## config.mk

```make
export PLATFORM = ihp-sg13g2
export DESIGN_NAME = timer_counter
export DESIGN_NICKNAME = d
export VERILOG_FILES = /design/src/rtl/timer_counter_pkg.sv /design/src/rtl/timer_counter.sv
export SDC_FILE = /design/constraint.sdc
export NUM_CORES = 1
export LEC_CHECK = 0
export CORE_MARGIN = 30
export CORE_UTILIZATION = 60
export CTS_CLUSTER_DIAMETER = 150
export DETAILED_ROUTE_END_ITERATION = 7
export DONT_BUFFER_PORTS = 1
export GPL_TIMING_DRIVEN = 0
export PLACE_DENSITY_LB_ADDON = 0.25
export SLEW_MARGIN = 10
export SYNTH_ARGS = -nofsm -noshare
export SYNTH_HDL_FRONTEND = slang
export SYNTH_SLANG_ARGS = --single-unit
```

## constraint.sdc

```tcl
create_clock -name clk -period 1.85 [get_ports clk]
set_clock_uncertainty 0.05 [all_clocks]
set_input_delay 0.185 -clock clk [delete_from_list [all_inputs] [get_ports clk]]
set_output_delay 0.185 -clock clk [all_outputs]
set_load 0.005 [all_outputs]
```

## src/rtl/timer_counter_pkg.sv

```systemverilog
// rtl/timer_counter_pkg.sv - shared constants and types for the memory-mapped timer
package timer_counter_pkg;

  // Register selects decoded from addr[3:2]
  localparam logic [1:0] REG_CTRL   = 2'd0;
  localparam logic [1:0] REG_PRESET = 2'd1;
  localparam logic [1:0] REG_COUNT  = 2'd2;
  localparam logic [1:0] REG_RSVD   = 2'd3;

  // Mode encodings; 2 and 3 fall back to one-shot behaviour
  localparam logic [1:0] MODE_ONESHOT = 2'd0;
  localparam logic [1:0] MODE_RELOAD  = 2'd1;

  // CTRL bit positions
  localparam int CTRL_EN      = 0;
  localparam int CTRL_MODE_LO = 1;
  localparam int CTRL_MODE_HI = 2;
  localparam int CTRL_IM      = 3;

  typedef enum logic [1:0] {
    ST_IDLE = 2'd0,
    ST_LOAD = 2'd1,
    ST_CNT  = 2'd2,
    ST_INT  = 2'd3
  } state_t;

endpackage

```

## src/rtl/timer_counter.sv

```systemverilog
// rtl/timer_counter.sv - programmable down-counting timer with one-shot/auto-reload and irq
import timer_counter_pkg::*;

module timer_counter (
  input  logic        clk,
  input  logic        reset,
  input  logic [31:0] addr,
  input  logic        we,
  input  logic [31:0] din,
  output logic [31:0] dout,
  output logic        irq
);

  logic [3:0]  ctrl;
  logic [31:0] preset;
  logic [31:0] count;
  logic        irq_pend;
  state_t      state;
  state_t      state_nxt;
  logic [31:0] count_nxt;
  logic        irq_set;
  logic        en_clr;
  logic        pend_pulse_clr;

  logic        wr_ctrl;
  logic        wr_preset;
  logic        enable;
  logic        reload_mode;
  logic        unused_addr_bits;

  assign wr_ctrl     = we && (addr[3:2] == REG_CTRL);
  assign wr_preset   = we && (addr[3:2] == REG_PRESET);
  assign enable      = ctrl[CTRL_EN];
  assign reload_mode = (ctrl[CTRL_MODE_HI:CTRL_MODE_LO] == MODE_RELOAD);

  // Only addr[3:2] selects a register; the remaining bits are don't-care
  assign unused_addr_bits = ^{addr[31:4], addr[1:0]};

  // Next-state and counter datapath for the four-state controller
  always_comb begin
    state_nxt      = state;
    count_nxt      = count;
    irq_set        = 1'b0;
    en_clr         = 1'b0;
    pend_pulse_clr = 1'b0;
    case (state)
      ST_IDLE: begin
        if (enable) state_nxt = ST_LOAD;
      end
      ST_LOAD: begin
        count_nxt = preset;
        state_nxt = ST_CNT;
      end
      ST_CNT: begin
        if (!enable) begin
          state_nxt = ST_IDLE;
        end else if (count > 32'd1) begin
          count_nxt = count - 32'd1;
        end else begin
          count_nxt = 32'd0;
          state_nxt = ST_INT;
          irq_set   = 1'b1;
        end
      end
      ST_INT: begin
        state_nxt = ST_IDLE;
        // One-shot stops itself; auto-reload keeps enable so IDLE reloads,
        // and its pending flag is only a single-cycle pulse.
        if (reload_mode) pend_pulse_clr = 1'b1;
        else             en_clr         = 1'b1;
      end
      default: state_nxt = ST_IDLE;
    endcase
    // A new preset restarts the sequence from IDLE; the value is picked up by the next LOAD
    if (wr_preset) state_nxt = ST_IDLE;
  end

  // State register
  always_ff @(posedge clk or posedge reset) begin
    if (reset) state <= ST_IDLE;
    else       state <= state_nxt;
  end

  // Counter register
  always_ff @(posedge clk or posedge reset) begin
    if (reset) count <= 32'd0;
    else       count <= count_nxt;
  end

  // CTRL register; a CPU write takes priority over the one-shot self-clear
  always_ff @(posedge clk or posedge reset) begin
    if (reset)        ctrl          <= 4'd0;
    else if (wr_ctrl) ctrl          <= din[3:0];
    else if (en_clr)  ctrl[CTRL_EN] <= 1'b0;
  end

  // PRESET register
  always_ff @(posedge clk or posedge reset) begin
    if (reset)          preset <= 32'd0;
    else if (wr_preset) preset <= din;
  end

  // Pending interrupt: software acknowledge by CTRL/PRESET write beats a new set
  always_ff @(posedge clk or posedge reset) begin
    if (reset)                       irq_pend <= 1'b0;
    else if (wr_ctrl || wr_preset)   irq_pend <= 1'b0;
    else if (irq_set)                irq_pend <= 1'b1;
    else if (pend_pulse_clr)         irq_pend <= 1'b0;
  end

  // Combinational read mux
  always_comb begin
    dout = 32'd0;
    case (addr[3:2])
      REG_CTRL:   dout = {28'd0, ctrl};
      REG_PRESET: dout = preset;
      REG_COUNT:  dout = count;
      default:    dout = 32'd0;
    endcase
  end

  assign irq = irq_pend & ctrl[CTRL_IM];

endmodule

```

==> impl.org, run 1 <==
** Power
- Of the total power, registers draw 0.526.
- Power share of the clock group :: 0.189
- Switch share :: 0.2893
- Total power divided by cell area :: 665.4 mW/mm^2
- P_sw :: 1.686 mW
- The completed layout was analyzed and its total power is 5.828 mW.
- For this design the static power due to leakage is 266.4 nW.
- The share of total power dissipated in combinational logic is 0.285.
- Cell-internal power :: 4.142 mW
- Across the VDD grid, the largest voltage drop is 0.006426 V.

** Placed design
- At the end of routability-driven placement, the weighted congestion stood at 0.5079.
- Timing analysis after detailed placement gives a worst setup slack of -367.3 ps.
- During placement, the flow inserted port buffers numbering 0.
- Counting tap cells, the placed design contains a total of 490 instances.
- Summed over all nets, the half-perimeter wirelength after detailed placement is 13660 um.

** Synth
- Average footprint of a synthesized cell :: 16.16 um^2
- Yosys warns :: 1
- Sequential cell area fraction in the yosys report :: 0.4753
- Counting flops and latches in the post-synthesis netlist gives 71.
- The cell area that synthesis handed to floorplanning was 0.007319 mm^2.
- Most common library cells after synthesis :: dfrbpq_1, a22oi_1, nand2_1, inv_1, mux2_1
- Count of distinct cell types in the synthesized netlist :: 30
- Most frequent cell after synthesis :: dfrbpq_1
- Of the post-synthesis cell area, the dominant cell type holds 0.4753.
- For this run, the leading register cell type out of synthesis is dfrbpq_1.
- Mapped Cells :: 453
- Cell accounting for the most synthesized area :: dfrbpq_1
- Counting every net in the synthesized netlist gives 520.
- Synth top area cells :: dfrbpq_1, mux2_1, a22oi_1

** Cells and area
- The sequential cells in the finished layout cover a total of 0.003478 mm^2.
- Antenna diode count :: 0
- Summing all multi-input logic gate instances after layout gives 0.003306 mm^2.
- The net count of the finished layout is 621.
- FILL cells :: 546
- Fraction of final layout cells sized beyond drive strength 1 :: 0.08556
- The finished layout holds 561 standard cells, fillers aside.
- From synthesis to final layout, the design area changed by 19.66%.

** GRT
- The initial antenna violation count was 0.
- Global-route wire length before repair :: 27280 um
- For this run the aggregate overflow at the end of global routing stands at 0.
- In the global route stage, overall resource usage came out at 0.08449.
- Entering global routing, the biggest net connects 17 pins.
- Vias in the first global route :: 3789

** STA
- Final total negative setup slack :: 0 ps
- At the pin with the least slew margin, the transition time is 411.9 ps.
- In the finished design, the share of the clock period the worst path needs comes to 0.9511.
- After layout, the worst setup slack is 90.48 ps.
- The max-fanout violation count is 1.
- Setup repair after global routing left no endpoint under its margin.
- Based on the critical path, the design can be clocked at up to 0.5683 GHz.
- Hold_ws :: 63.77 ps
- The worst path in the final design needs a cycle of 1760 ps, including I/O delays and setup.
- Max-slew violation count :: 0
- Setup violations remaining at the end of the flow were counted as 0.
- The final-report hold violation count came to 0.
- Max-slew headroom :: 0.8357

** Clock tree
- Buffers inserted during clock tree synthesis total 17.
- Clock-pin slew was measured on the worst setup and hold paths at 40 ps.
- Max Root-Sink Buffers :: 2
- In this run the clock root is driven by a buf_4.
- TritonCTS clock tree :: built
- Clk sink count :: 71
- Clock latency of the later-clocked register in the worst-skew pair :: 340 ps
- H-tree Lvls :: 4

** Critical path
- In this run the worst path has a maximum fanout of 8.
- By startpoint and endpoint, the worst setup path is classified as flop to flop.
- Crit path capture type :: flop
- Required arrival time at the worst endpoint :: 2030 ps
- STA classifies the critical path startpoint as a flop.
- Worst Path Arrival :: 1940 ps

** Outcome
- Failing checks :: fanout limit
- The flow ran to the end, but the final reports show violations.

** Detailed routing
- For this run, design rule violations remaining after detail routing come to 0.
- After detailed routing, the average wire length per cell comes to 32.21 um.
- Via count of the routed design :: 3929
- Starting DRT DRC Count :: 282
- Overall routed net length :: 18070 um
- The detail route stage leaves a number of antenna-violating nets equal to 0.
- The first TritonRoute pass finished after 4 iterations.
- Dividing the detail-routed via count by the number of cells gives 7.004.

** Floorplanning
- The die covers 0.02905 mm^2.
- The floorplan has 29 rows.
- Pin placement for this block handled 100 I/O pins.
- After floorplanning, the core was sized to cover 0.01205 mm^2.
- Tapcell count :: 0
- Initial cell density of the core :: 0.6074
- Horiz. Die Dim :: 170.5 um
- The die is 170.5 um tall.

** Flow run
- The tool flagged a number of max-cap violations equal to 0.

** Worst hold path
- Type of the worst min-delay path :: input pin to flop
## final cells by class
cell class,instances,area share
Sequential cell,71,0.3971
Multi-Input combinational cell,304,0.3775
Timing Repair Buffer,82,0.1100
Clock buffer,17,0.04475
Buffer,38,0.04019
Inverter,40,0.02486
Clock inverter,9,0.005594
## registers in the layout (all words and copies together), names as in the netlist
signal / count
state: 2
irq_pend: 1
preset: 32
count: 32
ctrl: 4
## critical path, stage by stage, from the launching register on
cell and delay [ps]:
dfrbpq_1 240, nor4_2 260, nand4_1 230, nor4_2 220, buf_2 140, buf_8 80
buf_8 80, nand2b_2 90, buf_8 90, a221oi_1 70, nand2b_1 100
## worst paths after layout
check	from	slack, ps	endpoint	cells after the start
max	count[8]$_DFFE_PP0P_	90	count[22]$_DFFE_PP0P_	10
min	we	60	ctrl[0]$_DFFE_PP0P_	4
max reg2reg	count[8]$_DFFE_PP0P_	90	count[22]$_DFFE_PP0P_	10
min reg2reg	preset[21]$_DFFE_PP0P_	260	count[21]$_DFFE_PP0P_	2
max in group asynchronous	reset	1010	ctrl[2]$_DFFE_PP0P_	4
min in group asynchronous	reset	140	preset[9]$_DFFE_PP0P_	2
## kinds of logic (layout without fill, tap and decap cells)
family	Yosys count	after routing	share of synthesized area
mux	37	37	0.09174
simple gates	162	162	0.2085
compound gates	105	105	0.1465
flops	71	71	0.4753
buf+inv	78	186	0.07786
## layout by cell type (no fill, tap or decap), drive strengths merged, types with 5 or more instances in the layout
master	n
buf	104
dfrbpq	71
inv	49
a22oi	48
nand2	43
mux2	37
o21ai	35
dlygate4sd3	33
nand3	25
nor2	18
a21oi	15
nand2b	13
nor3	11
and2	10
nand4	10
nor4	9
nor2b	8
nand3b	7
a221oi	5
## per-layer routing
metal,GRT usage,routed length (um),vias up
Metal1,-,-,1871
Metal2,0.2104,8554,1816
Metal3,0.1311,7710,236
Metal4,0.005905,1723,6
Metal5,0,81,-
## timing repair
action / in CTS / in global routing
resized for setup: 7 / 12
endpoints found under the setup margin: 28 / 24
hold endpoints to repair: 37 / 0
pin swaps: 3 / 6
setup buffers: 1 / 11
hold buffers: 33 / 0
## power groups by stage
stage,Clock (mW),Sequential [mW],Combinational (mW)
after floorplan,0,2.97,1.09
after global placement,0,3.06,1.38
after detailed placement,0,3.07,1.49
after CTS,1.11,3.06,1.56
after global routing,1.18,3.11,1.83
final,1.10,3.07,1.66
## metrics by stage
| step | utilization | area (um^2) |
|---|---|---|
| after global routing | 0.7268 | 8758 |
| after detailed placement | 0.6297 | 7588 |
| after global placement | 0.6074 | 7319 |
| after floorplan | - | 7319 |
| after CTS | 0.7139 | 8602 |
| final | 0.7268 | 8758 |
Note: power is estimated with default switching activity, not from simulation.
==> inputs of run 2 (changes only) <==
--- a/config.mk
+++ b/config.mk
@@ -5,7 +5,7 @@
 export SDC_FILE = /design/constraint.sdc
 export NUM_CORES = 1
 export LEC_CHECK = 0
-export CORE_MARGIN = 30
+export CORE_MARGIN = 20
 export CORE_UTILIZATION = 60
 export CTS_CLUSTER_DIAMETER = 150
 export DETAILED_ROUTE_END_ITERATION = 7
==> impl.org, run 2 (synthesis results as in run 1) <==
** Floorplanning
- The die is 150.5 um tall.
- DIE AREA :: 0.02264 mm^2
- Pin placement for this block handled 100 I/O pins.
- Initial cell density of the core :: 0.6291
- Num rows :: 28
- Core region area :: 0.01163 mm^2
- Horiz. Die Dim :: 150.5 um
- Across the placement rows, the number of tap cells is 0.

** Critical path
- By startpoint and endpoint, the worst setup path is classified as flop to flop.
- For the worst setup path, the data required time is 2010 ps.
- Worst Path Arrival :: 1930 ps
- For this run, the slowest stage of the critical path takes 260 ps.
- The setup check on the worst reg-to-reg path leaves a slack of 80 ps.
- Largest fanout of any net on the critical path :: 8
- Counting stages on the worst path, the most repeated cell is buf_2.
- The worst setup path is captured at a flop.
- RR Startpoint :: count[8]$_DFFE_PP0P_
- The worst setup path is launched from a flop.
- Critical path cell sequence :: nor4_2, nand4_1, buf_2, nor4_2, buf_2, nor2b_1, buf_4, buf_4, buf_2, a22oi_1, nand3_1
- Critical Path Slowest Stage Cell :: nor4_2
- Reg-to-reg endpoint :: count[2]$_DFFE_PP0P_
- WP buf/inv :: 5
- R2r worst-path depth :: 11
- The kind of cell with the highest combined delay along the critical path is simple AND/OR/NAND/NOR gates.
- WP depth :: 11

** Clock tree
- The H-tree was split into 4 levels.
- In this run, CTS created clock tree buffers numbering 17.
- Clock-pin slew was measured on the worst setup and hold paths at 40 ps.
- Clock Root Buffer :: buf_4
- Max Root-Sink Buffers :: 2
- Clk sink count :: 71
- Clock latency of the later-clocked register in the worst-skew pair :: 340 ps
- TritonCTS clock tree :: built

** Power
- The worst-case IR drop observed on VDD is 0.007241 V.
- Summed over all cells, the static leakage comes to 246.7 nW.
- For this design the ratio of total power to cell area is 666.9 mW/mm^2.

** STA
- Worst-Margin Slew :: 445.5 ps
- # setup viols final :: 0
- The routed design could run at a clock period as short as 1773 ps.
- Timing would allow up to 0.5642 GHz.
- Hold timing on the final database bottoms out at a slack of 66.36 ps.
- Max-slew headroom :: 0.8223
- The final-report hold violation count came to 0.
- For the final routed database, the setup TNS stands at 0 ps.
- The final number of max-transition violations came to 0.
- Dividing the final minimum period by the clock period gives 0.9581.
- Max-fanout violation count :: 1

** GRT
- For this run, the total global-route usage over all layers was measured as 0.1093.
- Global-route wire length before repair :: 26970 um
- Largest net degree at the start of global routing :: 17
- The total overflow left after global routing is 0.
- The number of global-route vias before repair is 3798.
- Initial antenna violation count :: 0

** Cells and area
- In the final layout, the registers with the most flip-flops are count x32, preset x32, ctrl x4.
- The repair_antennas step left the layout with diodes totalling 0.
- Most common cell after layout, fill and taps aside :: dfrbpq_1
- Relative to the synthesized area, the layout overhead comes to 19.16%.
- The multi-input combinational cells in the finished layout cover a total of 0.003290 mm^2.
- FILL cells :: 499
- For this run, the share of the core covered by cells in the final layout is 0.7497.
- With fillers left out, the area of the finished cells amounts to 0.008722 mm^2.
- The top cell types in the final layout, fill and taps aside, are dfrbpq_1, buf_1, inv_1.
- Across the whole layout, storage elements account for 0.003478 mm^2.
- Net count reported at finish :: 621
- Fraction of final layout cells sized beyond drive strength 1 :: 0.08556

** Worst hold path
- Launch instance of the worst min-delay path :: we
- In this run the worst hold path is classified as input pin to flop.
- End of the worst hold path :: ctrl[0]$_DFFE_PP0P_
- The worst hold path passes through 4 cells.

** Outcome
- Result of the run :: finished, violations left
- Failing checks :: fanout limit

** Detailed routing
- Overall routed net length :: 17760 um
- For this run, design rule violations remaining after detail routing come to 0.
- The first TritonRoute pass finished after 5 iterations.
- The count of nets left with antenna violations once routing finished came out at 0.
- Routed wirelength normalized by instance count :: 31.66 um
- After the first detailed-routing iteration, the DRC count stood at 321.
- In the routed layout, each cell is associated on average with a via count of 7.004.
- Detailed routing inserted a total of 3929 vias.

** Flow run
- Maximum Capacitance Violations :: 0

** Placed design
- Buffers placed on the I/O ports in this run total 0.
- Placed Area :: 0.007595 mm^2
- The HPWL after detailed placement is 13220 um.
- At the end of routability-driven placement, the weighted congestion stood at 0.5066.
-- run 2: changes by cell type in the layout (fill, tap and decap cells not counted) --
cell / before / now
buf_2: 7 / 10
buf_1: 68 / 66
buf_8: 21 / 19
a21oi_1: 14 / 15
a21oi_2: 1 / 0
buf_4: 8 / 9
nor4_1: 2 / 3
nor4_2: 7 / 6
-- run 2: per-stage QoR --
stage	power (mW)	cells	setup WS, ps
finish	5.817	561	77.43
global route	6.091	561	-14.46
CTS	5.740	553	2.217
detailed placement	4.566	491	-379.5
global placement	4.433	453	-261.3
floorplan	4.064	453	169.4
-- run 2: cell type report --
cell class                 instances  share of cell area
buffer                            38             0.04036
clock buffer                      17             0.04493
clock inverter                     9            0.005617
inverter                          40             0.02496
multi-input combinational        304              0.3772
sequential                        71              0.3988
timing repair buffer              82              0.1082
-- run 2: worst register-to-register path: stages, from the launching register on --
cell and delay (ps):
dfrbpq_1 240, nor4_2 260, nand4_1 160, buf_2 110
nor4_2 160, buf_2 130, nor2b_1 40, buf_4 100
buf_4 90, buf_2 140, a22oi_1 100, nand3_1 70
-- run 2: worst max path at each step --
| stage | startpoint | to | slack (ps) |
|---|---|---|---|
| 2_1_floorplan | reset | count[0]$_DFFE_PP0P_ | 170 |
| 3_3_place_gp | reset | count[17]$_DFFE_PP0P_ | -260 |
| 3_5_place_dp | count[1]$_DFFE_PP0P_ | count[5]$_DFFE_PP0P_ | -380 |
| 4_1_cts | count[12]$_DFFE_PP0P_ | count[5]$_DFFE_PP0P_ | 2 |
| 5_1_grt | state[0]$_DFFE_PP0P_ | count[15]$_DFFE_PP0P_ | -10 |
| 6_report | count[8]$_DFFE_PP0P_ | count[2]$_DFFE_PP0P_ | 80 |
-- run 2: what timing repair did --
action                                  CTS  global route
hold buffers                             33             0
endpoints found under the setup margin   26            20
endpoints found under the hold margin    37             0
pin swaps                                 2             5
setup buffers                             3             8
resized for setup                         6             9
-- run 2: routing by layer --
metal   track usage  vias to the layer above  routed length (um)
Metal3       0.1687                      241                7598
Metal1            -                     1879                   -
Metal5            0                        -                  71
Metal4      0.01097                       10                1712
Metal2       0.2705                     1799                8380
-- run 2: power breakdown --
part	switching, mW	internal (mW)
Clock	0.435	0.666
Combinational	0.949	0.703
Sequential	0.314	2.75
Total	1.70	4.12
==> inputs of run 3 (changes only) <==
--- a/config.mk
+++ b/config.mk
@@ -8,10 +8,12 @@
 export CORE_MARGIN = 20
 export CORE_UTILIZATION = 60
 export CTS_CLUSTER_DIAMETER = 150
+export CTS_CLUSTER_SIZE = 6
 export DETAILED_ROUTE_END_ITERATION = 7
 export DONT_BUFFER_PORTS = 1
 export GPL_TIMING_DRIVEN = 0
 export PLACE_DENSITY_LB_ADDON = 0.25
+export RECOVER_POWER = 100
 export SLEW_MARGIN = 10
 export SYNTH_ARGS = -nofsm -noshare
 export SYNTH_HDL_FRONTEND = slang
==> impl.org, run 3 (synthesis results as in run 1) <==
** STA
- Time the final worst path needs with I/O delays and setup :: 1760 ps
- Fmax :: 0.5682 GHz
- The max-fanout violation count came to 1.
- For the pin with the worst max-slew slack, the measured transition is 418.2 ps.
- Headroom to the max-slew limit came out at 0.8332.
- The final-report hold violation count was 0.
- After routing, the total negative slack on setup checks comes to 0 ps.
- Share of the cycle needed by the critical path after routing :: 0.9513
- Setup violations remaining at the end of the flow were counted as 0.
- The final number of max-transition violations is 0.

** Critical path
- Critical Path Slowest Stage Cell :: nor4_2
- Type of the worst setup path :: flop to flop
- In this run the critical register-to-register path is launched from count[1]$_DFFE_PP0P_.
- Grouping stages by cell kind, the critical path spends the most delay in buffers and inverters.
- For this run, the slowest stage of the critical path takes 180 ps.
- Required arrival time at the worst endpoint :: 2020 ps
- Of all nets on the critical path, the largest fanout is 8.
- Most frequent cell on the critical path :: buf_2
- Traced cell by cell, the critical path runs through buf_2, buf_4, nor4_2, nand4_1, buf_2, nor4_2, buf_2, nor2b_1, buf_4, buf_4, buf_2, a22oi_1, nand3_1.
- Crit. Startpoint :: count[1]$_DFFE_PP0P_
- Crit path capture type :: flop
- Worst Path Arrival :: 1930 ps
- CP startpoint kind :: flop
- Together, buffers and inverters on the worst path number 7.

** Outcome
- Failing checks :: fanout limit
- The flow ran to the end, but the final reports show violations.

** Power
- Leakage power summed over all cells :: 246.6 nW
- Of the total power, combinational logic draws 0.283.
- The share of total power dissipated in the clock network is 0.190.
- Switch share :: 0.2916
- The analysis attributes to net switching a power of 1.696 mW.
- For this design the ratio of total power to cell area is 667.1 mW/mm^2.
- VDD sags by at most 0.007248 V.
- Cell-internal power :: 4.119 mW
- Sequential Power Share :: 0.527

** Floorplanning
- The floorplan step set the die height to 150.5 um.
- Tap insertion was completed with 0 tapcells.
- Initial cell density of the core :: 0.6291
- Core region area :: 0.01163 mm^2
- In this run the core area contains 28 standard-cell rows.
- The floorplan step defined a die boundary enclosing 0.02264 mm^2.
- The die is 150.5 um wide.
- In this run the count of I/O pins placed on the die edge is 100.

** Detailed routing
- The first detailed-routing pass took 4 iterations.
- Via count of the routed design :: 3923
- After detailed routing, the Metal3 layer carries 7592 um of wire.
- Remaining DRCs :: 0
- Antenna viol nets, final :: 0
- Mean number of vias per cell :: 6.993
- For this block, wires on Metal2 add up to 8394 um.
- In the detailed route, the total length drawn on Metal4 is 1744 um.
- Routed wirelength normalized by instance count :: 31.68 um
- In this run, the number of DRC markers left after iteration 0 of detailed routing was 328.
- For this block, the routed nets add up to 17770 um of wire.

** Cells and area
- At the end of the flow the core is filled with cells to 0.7492.
- Summing all multi-input logic gate instances after layout gives 0.003286 mm^2.
- FILL cells :: 501
- In the layout the commonest cells are dfrbpq_1, buf_1, inv_1.
- Registers with the most flip-flops :: count x32, preset x32, ctrl x4
- Fraction of final layout cells sized beyond drive strength 1 :: 0.08200
- Across the whole layout, storage elements account for 0.003478 mm^2.
- From synthesis to final layout, the design area changed by 19.09%.
- Leaving out fill and tap cells, the most frequent cell in the layout is dfrbpq_1.
- Net count reported at finish :: 621
- Antenna diode count :: 0

** Worst hold path
- Type of the worst min-delay path :: input pin to flop
- Launch instance of the worst min-delay path :: we

** GRT
- Entering global routing, the biggest net connects 17 pins.
- GRT Util Overall :: 0.1093
- Global-route wire length before repair :: 26970 um
- The number of global-route vias before repair was 3798.
- The initial antenna violation count was 0.
- Global routing finished with a remaining overflow of 0.

** Clock tree
- TritonCTS built the clock tree.
- The H-tree generated during clock tree synthesis spans 4 levels.
- Counting the buffers created by CTS gives 17.
- For the worst-skew pair, the clock arrives at the later sink with an insertion delay of 340 ps.
- After clock tree synthesis, the clock-pin slew on the worst setup and hold paths is 30 ps.
- Max Root-Sink Buffers :: 2
- Clock Root Buffer :: buf_4
- Clk sink count :: 71

** Placed design
- Post-DP HPWL :: 13220 um
- I/O Buffers :: 0
- At the end of routability-driven placement, the weighted congestion stood at 0.5066.

** Flow run
- Maximum Capacitance Violations :: 0
==> run 3: layout make-up <==
type | count | area share
clock inverters | 9 | 0.005620
repair buffers | 82 | 0.1082
clock buffers | 17 | 0.04496
plain buffers | 38 | 0.04017
flip-flops and latches | 71 | 0.3990
inverters | 40 | 0.02498
multi-input cells | 304 | 0.3770
==> run 3: path summary, 6_finish.rpt <==
check	end	slack (ps)	cells past startpoint
max	count[2]$_DFFE_PP0P_	90	13
min in group asynchronous	preset[0]$_DFFE_PP0P_	100	2
max in group asynchronous	count[17]$_DFFE_PP0P_	1040	4
max reg2reg	count[2]$_DFFE_PP0P_	90	13
min reg2reg	irq_pend$_DFFE_PP0P_	260	2
min	ctrl[0]$_DFFE_PP0P_	60	4
==> run 3: per-layer routing <==
metal / up-vias / GRT usage / part of all wire
Metal5: - / 0 / 0.0022
Metal4: 5 / 0.01097 / 0.098
Metal3: 257 / 0.1687 / 0.43
Metal2: 1783 / 0.2705 / 0.47
Metal1: 1878 / - / -
==> run 3: through the flow <==
| step | total power, mW | cells | hold slack [ps] | worst slack (ps) | area [um^2] |
|---|---|---|---|---|---|
| floorplan | 4.064 | 453 | 218.3 | 169.4 | 7319 |
| global placement | 4.433 | 453 | 222.4 | -261.3 | 7319 |
| detailed placement | 4.566 | 491 | 232.8 | -379.5 | 7595 |
| CTS | 5.740 | 553 | 48.33 | 2.217 | 8622 |
| global route | 6.088 | 561 | 60.84 | -14.46 | 8716 |
| finish | 5.815 | 561 | 61.74 | 90.05 | 8716 |
==> run 3: timing repair <==
action | 4_1_cts | 5_1_grt
pin swaps | 2 | 5
endpoints found under the hold margin | 37 | 0
hold buffers | 33 | 0
setup endpoints to repair | 26 | 20
resized for setup | 6 | 9
setup buffers | 3 | 8
==> run 3: power by group through the flow <==
stage	sequential, mW	combinational (mW)	clock, mW
after detailed placement	3.07	1.50	0
final	3.07	1.64	1.10
after CTS	3.05	1.57	1.11
after floorplan	2.97	1.09	0
after global placement	3.06	1.37	0
after global routing	3.11	1.80	1.18
==> run 3: worst min-delay path, delay by kind of cell <==
| family | cells | cell delay (ps) |
|---|---|---|
| buffers and inverters | 1 | 20 |
| AOI/OAI and AO/OA | 1 | 50 |
| and+or+nand+nor | 2 | 160 |
